<file path="config.mk">
export PLATFORM = asap7
export DESIGN_NAME = mem_access_ctrl_flat
export DESIGN_NICKNAME = d
export VERILOG_FILES = /design/src/rtl/mem_access_ctrl_if.sv /design/src/rtl/mem_access_ctrl.sv /design/src/flat_wrapper.sv
export SDC_FILE = /design/constraint.sdc
export NUM_CORES = 1
export LEC_CHECK = 0
export ABC_AREA = 1
export BUFFER_PORTS_ARGS = -buffer_cell BUFx2_ASAP7_75t_R
export CORE_UTILIZATION = 54
export CORNER = BC
export CTS_CLUSTER_SIZE = 40
export DETAILED_ROUTE_END_ITERATION = 7
export PLACE_DENSITY = 0.9
export SLEW_MARGIN = 40
export SYNTH_ARGS = -nofsm -noshare
export SYNTH_HDL_FRONTEND = slang
export SYNTH_SLANG_ARGS = --single-unit
</file>
<file path="constraint.sdc">
# times in ps, capacitances in fF
create_clock -name clock -period 340 [get_ports clock]
set_input_delay 68 -clock clock [delete_from_list [all_inputs] [get_ports clock]]
set_output_delay 68 -clock clock [all_outputs]
set_load 5 [all_outputs]
</file>
<file path="src/rtl/mem_access_ctrl_if.sv">
// Bus bundle between the control unit, the access sequencer and the RAM.
// The slave view belongs to the sequencer; the master view drives it.
interface mem_access_ctrl_if #(
    parameter int ADDR_W = 9,
    parameter int DATA_W = 32
);
    logic              MEMread;
    logic              MEMwrite;
    logic [ADDR_W-1:0] mar_addr;
    logic [DATA_W-1:0] mdr_wdata;
    logic [DATA_W-1:0] ram_rdata;
    logic [ADDR_W-1:0] ram_addr;
    logic [DATA_W-1:0] ram_wdata;
    logic              ram_re;
    logic              ram_we;
    logic [DATA_W-1:0] mdr_rdata;
    logic              mem_done;
    logic              mem_err;

    modport slave (
        input  MEMread, MEMwrite, mar_addr, mdr_wdata, ram_rdata,
        output ram_addr, ram_wdata, ram_re, ram_we,
        output mdr_rdata, mem_done, mem_err
    );

    modport master (
        output MEMread, MEMwrite, mar_addr, mdr_wdata, ram_rdata,
        input  ram_addr, ram_wdata, ram_re, ram_we,
        input  mdr_rdata, mem_done, mem_err
    );
endinterface

</file>
<file path="src/rtl/mem_access_ctrl.sv">
// Wait-state RAM access sequencer for the CPU control unit.
// Runs one fixed-length read or write per 4-phase MEMread/MEMwrite request.
module mem_access_ctrl #(
    parameter int ADDR_W     = 9,
    parameter int DATA_W     = 32,
    parameter int READ_WAIT  = 2,
    parameter int WRITE_WAIT = 1
) (
    input  logic               clock,
    input  logic               reset_n,
    mem_access_ctrl_if.slave   bus
);
    localparam int MAX_WAIT = (READ_WAIT > WRITE_WAIT) ? READ_WAIT : WRITE_WAIT;
    localparam int CNT_W    = (MAX_WAIT > 1) ? $clog2(MAX_WAIT) : 1;

    typedef enum logic [2:0] {
        IDLE, RD_WAIT, WR_WAIT, RD_DONE, WR_DONE, ERR
    } state_t;

    state_t            state, state_d;
    logic [CNT_W-1:0]  cnt, cnt_d;
    logic [ADDR_W-1:0] addr_q, addr_d;
    logic [DATA_W-1:0] wdata_q, wdata_d;
    logic [DATA_W-1:0] rdata_q, rdata_d;
    logic              re_q, re_d;
    logic              we_q, we_d;
    logic              done_q, done_d;
    logic              err_q, err_d;

    always_ff @(posedge clock) begin
        if (!reset_n) begin
            state   <= IDLE;
            cnt     <= '0;
            addr_q  <= '0;
            wdata_q <= '0;
            rdata_q <= '0;
            re_q    <= 1'b0;
            we_q    <= 1'b0;
            done_q  <= 1'b0;
            err_q   <= 1'b0;
        end else begin
            state   <= state_d;
            cnt     <= cnt_d;
            addr_q  <= addr_d;
            wdata_q <= wdata_d;
            rdata_q <= rdata_d;
            re_q    <= re_d;
            we_q    <= we_d;
            done_q  <= done_d;
            err_q   <= err_d;
        end
    end

    always_comb begin
        state_d = state;
        cnt_d   = cnt;
        addr_d  = addr_q;
        wdata_d = wdata_q;
        rdata_d = rdata_q;
        re_d    = 1'b0;
        we_d    = 1'b0;
        done_d  = 1'b0;
        err_d   = 1'b0;
        unique case (state)
            IDLE: begin
                if (bus.MEMread && bus.MEMwrite) begin
                    err_d   = 1'b1;
                    state_d = ERR;
                end else if (bus.MEMread) begin
                    addr_d  = bus.mar_addr;
                    cnt_d   = CNT_W'(READ_WAIT - 1);
                    re_d    = 1'b1;
                    state_d = RD_WAIT;
                end else if (bus.MEMwrite) begin
                    addr_d  = bus.mar_addr;
                    wdata_d = bus.mdr_wdata;
                    cnt_d   = CNT_W'(WRITE_WAIT - 1);
                    we_d    = 1'b1;
                    state_d = WR_WAIT;
                end
            end
            RD_WAIT: begin
                if (cnt != '0) begin
                    cnt_d = cnt - CNT_W'(1);
                    re_d  = 1'b1;
                end else begin
                    rdata_d = bus.ram_rdata;
                    state_d = RD_DONE;
                end
            end
            WR_WAIT: begin
                if (cnt != '0) begin
                    cnt_d = cnt - CNT_W'(1);
                    we_d  = 1'b1;
                end else begin
                    state_d = WR_DONE;
                end
            end
            // First DONE cycle always pulses; later cycles follow the request
            RD_DONE: begin
                done_d = bus.MEMread || !done_q;
                if (!bus.MEMread) state_d = IDLE;
            end
            WR_DONE: begin
                done_d = bus.MEMwrite || !done_q;
                if (!bus.MEMwrite) state_d = IDLE;
            end
            ERR: begin
                if (!bus.MEMread && !bus.MEMwrite) state_d = IDLE;
                else err_d = 1'b1;
            end
            default: state_d = IDLE;
        endcase
    end

    assign bus.ram_addr  = addr_q;
    assign bus.ram_wdata = wdata_q;
    assign bus.ram_re    = re_q;
    assign bus.ram_we    = we_q;
    assign bus.mdr_rdata = rdata_q;
    assign bus.mem_done  = done_q;
    assign bus.mem_err   = err_q;
endmodule

</file>
<file path="src/flat_wrapper.sv">
// flat-port wrapper written by rule: the top's interface ports become plain ports
module mem_access_ctrl_flat 
#(
    parameter int ADDR_W     = 9,
    parameter int DATA_W     = 32,
    parameter int READ_WAIT  = 2,
    parameter int WRITE_WAIT = 1
)
  (clock, reset_n, bus_MEMread, bus_MEMwrite, bus_mar_addr, bus_mdr_wdata, bus_ram_rdata, bus_ram_addr, bus_ram_wdata, bus_ram_re, bus_ram_we, bus_mdr_rdata, bus_mem_done, bus_mem_err);
  mem_access_ctrl_if #(.ADDR_W(ADDR_W), .DATA_W(DATA_W)) bus_i ();
  input  logic clock;
  input  logic reset_n;
  input wire logic [$bits(bus_i.MEMread)-1:0] bus_MEMread;
  input wire logic [$bits(bus_i.MEMwrite)-1:0] bus_MEMwrite;
  input wire logic [$bits(bus_i.mar_addr)-1:0] bus_mar_addr;
  input wire logic [$bits(bus_i.mdr_wdata)-1:0] bus_mdr_wdata;
  input wire logic [$bits(bus_i.ram_rdata)-1:0] bus_ram_rdata;
  output wire logic [$bits(bus_i.ram_addr)-1:0] bus_ram_addr;
  output wire logic [$bits(bus_i.ram_wdata)-1:0] bus_ram_wdata;
  output wire logic [$bits(bus_i.ram_re)-1:0] bus_ram_re;
  output wire logic [$bits(bus_i.ram_we)-1:0] bus_ram_we;
  output wire logic [$bits(bus_i.mdr_rdata)-1:0] bus_mdr_rdata;
  output wire logic [$bits(bus_i.mem_done)-1:0] bus_mem_done;
  output wire logic [$bits(bus_i.mem_err)-1:0] bus_mem_err;
  assign bus_i.MEMread = bus_MEMread;
  assign bus_i.MEMwrite = bus_MEMwrite;
  assign bus_i.mar_addr = bus_mar_addr;
  assign bus_i.mdr_wdata = bus_mdr_wdata;
  assign bus_i.ram_rdata = bus_ram_rdata;
  assign bus_ram_addr = bus_i.ram_addr;
  assign bus_ram_wdata = bus_i.ram_wdata;
  assign bus_ram_re = bus_i.ram_re;
  assign bus_ram_we = bus_i.ram_we;
  assign bus_mdr_rdata = bus_i.mdr_rdata;
  assign bus_mem_done = bus_i.mem_done;
  assign bus_mem_err = bus_i.mem_err;
  mem_access_ctrl #(.ADDR_W(ADDR_W), .DATA_W(DATA_W), .READ_WAIT(READ_WAIT), .WRITE_WAIT(WRITE_WAIT)) u_core (.clock(clock), .reset_n(reset_n), .bus(bus_i));
endmodule
</file>
==> results.tsv, run 1 <==
metric	value	unit
Final Hold Viols	0	
gr ovfl total	0	
CTS Sinks	81	
CP arrival	291	ps
worst r2r path cells	6	
CTS Hold Buffers Added	0	
most common cell in the netlist	INVx1	
cell area power density	26900	nW/µm²
drt wl/cell	1.74	µm
Setup Slack @ Placement	94.0	ps
Slew @ Worst Pin	92.0	ps
post-synthesis register bit count	81	
Syn Inst Count	396	
Hold EP	u_core.bus.ram_wdata[13]	
combinational share of power	49.4	%
# diodes	0	
ratio of final minimum period to clock period	72.3	%
Int Power	0.000996	W
Ports	154	
GP Congestion	0.555	
largest net degree at the start of global routing	48	
M3 WL post-DR	478	µm
Final min period	246	ps
total CTS buffers	9	
Routed WL	1.07	mm
die area	139	µm²
Net Sw Frac	42.8	%
worst reg-to-reg setup slack	94	ps
beginning of the worst hold path	bus_mdr_wdata[13]	
vias in the first global route	3856	
Max Clk Rate	4070	MHz
Leakage	36.5	nW
hold crit path type	in -> reg	
Final WS setup	94.2	ps
Slew Viols, Final	0	
top cells by area, synth	DFFHQNx1 45%, AOI21x1 9.0%, OAI21x1 8.1%	
Clk Latency, worst-skew pair	46	ps
Final nets	616	
Yosys top cell area share	45.5	%
first-pass GRT wire length	1.70	mm
final non-filler cell area	64.8	µm²
DR vias/cell	6.09	
Area Overhead vs Synth	24.7	%
CP Capture Type	register	
ys async rst share	0	%
# rows	36	
M4 wire len	137	µm
root buffer selected by CTS	BUFx2	
CTS max path bufs	2	
syn_nets	473	
synthesized area	51.9	µm²
post-synthesis sequential area ratio	45.5	%
M2 wire length	377	µm
Startpoint Class	register	
Post-CTS Setup Inserts	0	
Syn Area/Cell	0.131	µm²
RR Endpoint	u_core.bus.mdr_rdata[14]	
Final Util	68.2	%
Chip Width	11.8	µm
Reg power frac	39.3	%
RR Startpoint	u_core.state[2]	
Synth Warn #	1	
die height	11.8	µm
Starting Density	54.7	%
Worst EP required	385	ps
Synth cell types	21	
Core ar.	95.0	µm²
depth of the CTS H-tree	3	
Yosys top cell by area	DFFHQNx1	
hpwl dp	849	µm
setup total negative slack	0	ps
CTS tree	done	
critical path fanouts, max	44	
unrepaired setup endpoints after global routing	false	
MaxCap Viol Count	0	
CTS resizes	0	
DR DRC count	0	
final setup fails	0	
layout cell share with drive strength beyond 1	43.5	%
clk slew on worst S/H paths	28	ps
Area after DPL	63.5	µm²
Commonest cells post-synth	83 x INVx1, 81 x DFFHQNx1, 43 x NAND2x1	
Design Power	0.00174	W
Worst slew margin	71.3	%
clock power share	11.3	%
post-route ant nets	0	
hold-critical path depth	3	
DR pass1 iterations	2	
status	complete, no violations	
skew final	3.48	ps
Psw	0.000744	W
I/O Buffers	153	
Tot GR Track Use	9.48	%
via count	3739	
Crit Path Class	reg -> reg	
maximum VDD drop	9.97	mV
Initial DRC Count	114	
Main synth FF type	DFFHQNx1	
state kept, by name, summed over array words and instances (netlist names):
register,count
u_core.bus.mdr_rdata,32
u_core.bus.mem_done,1
u_core.bus.mem_err,1
u_core.bus.ram_addr,9
u_core.bus.ram_re,1
u_core.bus.ram_wdata,32
u_core.bus.ram_we,1
u_core.cnt,1
u_core.state,3
power by group through the flow:
| stage | sequential, W | combinational (W) | clock, W |
|---|---|---|---|
| 2_1_floorplan | 0.000669 | 0.000727 | 0 |
| 3_3_place_gp | 0.000698 | 0.000848 | 0 |
| 3_5_place_dp | 0.000701 | 0.000860 | 0 |
| 4_1_cts | 0.000685 | 0.000863 | 0.000198 |
| 5_1_grt | 0.000691 | 0.000896 | 0.000209 |
| 6_report | 0.000684 | 0.000860 | 0.000196 |
critical path, stage by stage, from the launching register on:
cell	delay, ps
DFFHQNx1	65
NAND2x2	33
NOR2x2	20
NAND2x2	39
BUFx6f	35
NAND2x1	9
OA211x2	27
logic make-up after synthesis:
kind of cell	Yosys count	share of synthesized area (%)
AND/OR/NAND/NOR	69	13.3
AO/OA/AOI/OAI	133	29.1
XOR/XNOR	1	0.309
flip-flops	81	45.5
buffers and inverters	112	11.9
per-stage QoR:
stage	hold slack (ps)	std cells
after global routing	27.9	614
after floorplan	35.1	396
after detailed placement	36.2	600
final	32.3	614
after CTS	31.0	614
after global placement	36.0	600
worst max path at each step:
| stage | start | to | slack (ps) | depth (start not counted) |
|---|---|---|---|---|
| after CTS | u_core.state[2] | u_core.bus.mdr_rdata[1] | 100 | 6 |
| after floorplan | bus_MEMwrite | u_core.bus.ram_wdata[14] | 136 | 7 |
| after global placement | bus_MEMwrite | u_core.bus.ram_wdata[17] | 98 | 6 |
| after global routing | u_core.state[2] | u_core.bus.mdr_rdata[1] | 84 | 6 |
| final | u_core.state[2] | u_core.bus.mdr_rdata[14] | 94 | 6 |
| after detailed placement | bus_MEMwrite | u_core.bus.ram_wdata[17] | 94 | 6 |
layout by cell type, fill, tap and decap left out:
cell type,n
BUFx2,163
INVx1,83
DFFHQNx1,81
NAND2x1,43
AOI21x1,40
OAI21x1,36
OA211x2,33
OA21x2,19
NOR2x1,9
NAND3x1,5
AO21x1,5
NAND2x2,3
BUFx6f,3
BUFx3,3
NOR2x2,2
INVx2,2
NOR3x1,2
OR4x1,2
AND2x2,2
BUFx4f,2
XOR2x2,1
OR4x2,1
INVx6,1
BUFx12,1
layout make-up:
type,instances,area [µm²]
Fill cell,489,30.2
Multi-Input combinational cell,203,22.1
Clock inverter,1,0.117
Timing Repair Buffer,159,11.9
Sequential cell,81,23.6
Inverter,85,3.75
Clock buffer,13,1.20
Tap cell,72,2.10
layer usage:
layer	part of all wire, %	track usage [%]	vias up
M1	-	-	1542
M2	35	20.4	1856
M3	45	18.0	254
M4	13	3.93	87
M5	6.8	4.52	0
M6	0	0	0
M7	0	0	-
(Power assumes the default switching activity.)
==> run 2, diff against run 1 <==
--- a/config.mk
+++ b/config.mk
@@ -7,11 +7,11 @@
 export LEC_CHECK = 0
 export ABC_AREA = 1
 export BUFFER_PORTS_ARGS = -buffer_cell BUFx2_ASAP7_75t_R
-export CORE_UTILIZATION = 54
+export CORE_UTILIZATION = 50
 export CORNER = BC
 export CTS_CLUSTER_SIZE = 40
 export DETAILED_ROUTE_END_ITERATION = 7
-export PLACE_DENSITY = 0.9
+export PLACE_DENSITY = 0.85
 export SLEW_MARGIN = 40
 export SYNTH_ARGS = -nofsm -noshare
 export SYNTH_HDL_FRONTEND = slang
==> constraint.sdc (replaced) <==
# times in ps, capacitances in fF
create_clock -name clock -period 235 [get_ports clock]
set_input_delay 47 -clock clock [delete_from_list [all_inputs] [get_ports clock]]
set_output_delay 47 -clock clock [all_outputs]
set_load 5 [all_outputs]
==> results.tsv, run 2 (synthesis results as in run 1) <==
metric	value	unit	change
status	complete, no violations		
vias in the first global route	3745		-2.9%
depth of the CTS H-tree	3		unchanged
CTS max path bufs	2		unchanged
Ports	154		unchanged
maximum VDD drop	12.5	mV	+26%
CTS tree	done		
Psw	0.00110	W	+47%
Max Clk Rate	5440	MHz	+34%
hpwl dp	825	µm	-2.8%
Worst EP required	271	ps	-114 ps
worst path cell trace	BUFx3 -> INVx1 -> NAND2x1 -> NOR2x1 -> NAND2x1 -> NAND2x1 -> OAI21x1 -> AOI21x1		
Starting Density	51.2	%	-3.5 points
# diodes	0		unchanged
Chip Width	12.2	µm	+3.3%
I/O Buffers	153		unchanged
Slew @ Worst Pin	125	ps	+32.8 ps
final setup fails	0		unchanged
Routed WL	1.04	mm	-2.3%
setup total negative slack	0	ps	unchanged
post-route ant nets	0		unchanged
# rows	37		+2.8%
Clk Latency, worst-skew pair	48	ps	+2 ps
combinational share of power	49.7	%	+0.3 points
Core ar.	101	µm²	+6.8%
Reg power frac	37.3	%	-2.0 points
GP Congestion	0.540		-2.7%
Final WS setup	51.2	ps	-42.9 ps
CP max stage cell	DFFHQNx1		
hold crit path type	in -> reg		
first-pass GRT wire length	1.69	mm	-0.65%
CP arrival	220	ps	-71 ps
Final Util	64.7	%	-3.5 points
CP Capture Type	register		
Leakage	37.2	nW	+1.8%
Tot GR Track Use	8.64	%	-0.84 points
clk slew on worst S/H paths	32	ps	+4 ps
Final nets	620		+0.65%
Net Sw Frac	42.5	%	-0.32 points
Post-CTS Setup Inserts	0		unchanged
Slew Viols, Final	0		unchanged
Final min period	184	ps	-62.1 ps
CTS Sinks	81		unchanged
critical path fanouts, max	6		-86%
largest net degree at the start of global routing	45		-6.3%
clock power share	13.0	%	+1.7 points
Area Overhead vs Synth	26.4	%	
Initial DRC Count	77		-32%
Setup Slack @ Placement	35.9	ps	-58.1 ps
most common cell after layout, fill and taps aside	BUFx2		
CTS Hold Buffers Added	0		unchanged
Final Hold Viols	0		unchanged
Startpoint Class	register		
Int Power	0.00148	W	+49%
unrepaired setup endpoints after global routing	false		
Crit Path Class	reg -> reg		
drt wl/cell	1.68	µm	-3.5%
layout cell share with drive strength beyond 1	44.2	%	+0.62 points
MaxCap Viol Count	0		unchanged
Worst slew margin	61.0	%	-10 points
DR DRC count	0		unchanged
gr ovfl total	0		unchanged
CP delay by family, top	simple AND/OR/NAND/NOR gates		
Worst path max stage delay	47	ps	-18 ps
commonest non-fill, non-tap cells in the layout	162 x BUFx2, 83 x INVx1, 81 x DFFHQNx1		
total CTS buffers	9		unchanged
CP most frequent cell	NAND2x1		
root buffer selected by CTS	BUFx2		
DR vias/cell	6.05		-0.71%
Bufs and invs on worst path	2		+1
die height	12.2	µm	+3.3%
ratio of final minimum period to clock period	78.2	%	+5.9 points
die area	149	µm²	+6.6%
DR pass1 iterations	2		unchanged
skew final	3.83	ps	+0.357 ps
cell area power density	39300	nW/µm²	+46%
via count	3761		+0.59%
CTS resizes	0		unchanged
run 2: path summary, 6_finish.rpt:
check	from	endpoint	slack, ps	cells after the start
max	u_core.state[2]	u_core.state[0]	51	8
min	bus_mdr_wdata[10]	u_core.bus.ram_wdata[10]	9	3
min reg2reg	u_core.bus.ram_wdata[5]	u_core.bus.ram_wdata[5]	37	1
max reg2reg	u_core.state[2]	u_core.state[0]	51	8
run 2: metal layers:
metal / routed length, µm / global-route usage [%] / vias up
M1: - / - / 1552
M2: 391 / 19.6 / 1882
M3: 446 / 15.2 / 248
M4: 133 / 4.09 / 79
M5: 71 / 3.98 / 0
M6: 0 / 0 / 0
M7: 0 / 0 / -
run 2: area by class of cell:
class,instances,area (µm²)
repair buffers,163,12.1
fillers,507,35.8
clock buffers,12,1.33
flip-flops and latches,81,23.6
well taps,74,2.16
inverters,85,3.75
clock inverters,4,0.569
multi-input cells,203,22.1
run 2: worst min-delay path, delay by kind of cell:
family	cells	cell delay (ps)
AO/OA/AOI/OAI	2	14
buffers and inverters	1	11
run 2: through the flow:
step / total power [W] / hold slack [ps] / cell area, µm² / cells
floorplan: 0.00202 / 35.1 / 51.9 / 396
global placement: 0.00225 / 36.0 / 63.8 / 606
detailed placement: 0.00227 / 36.2 / 63.8 / 606
CTS: 0.00259 / 7.79 / 65.7 / 622
global route: 0.00266 / 5.46 / 65.7 / 622
finish: 0.00258 / 9.09 / 65.7 / 622
run 2: power by group through the flow:
stage | registers [W] | clock network (W) | logic (W)
after floorplan | 0.000967 | 0 | 0.00105
after global placement | 0.000984 | 0 | 0.00127
after detailed placement | 0.000987 | 0 | 0.00128
after CTS | 0.000964 | 0.000339 | 0.00129
after global routing | 0.000973 | 0.000353 | 0.00134
final | 0.000963 | 0.000335 | 0.00128
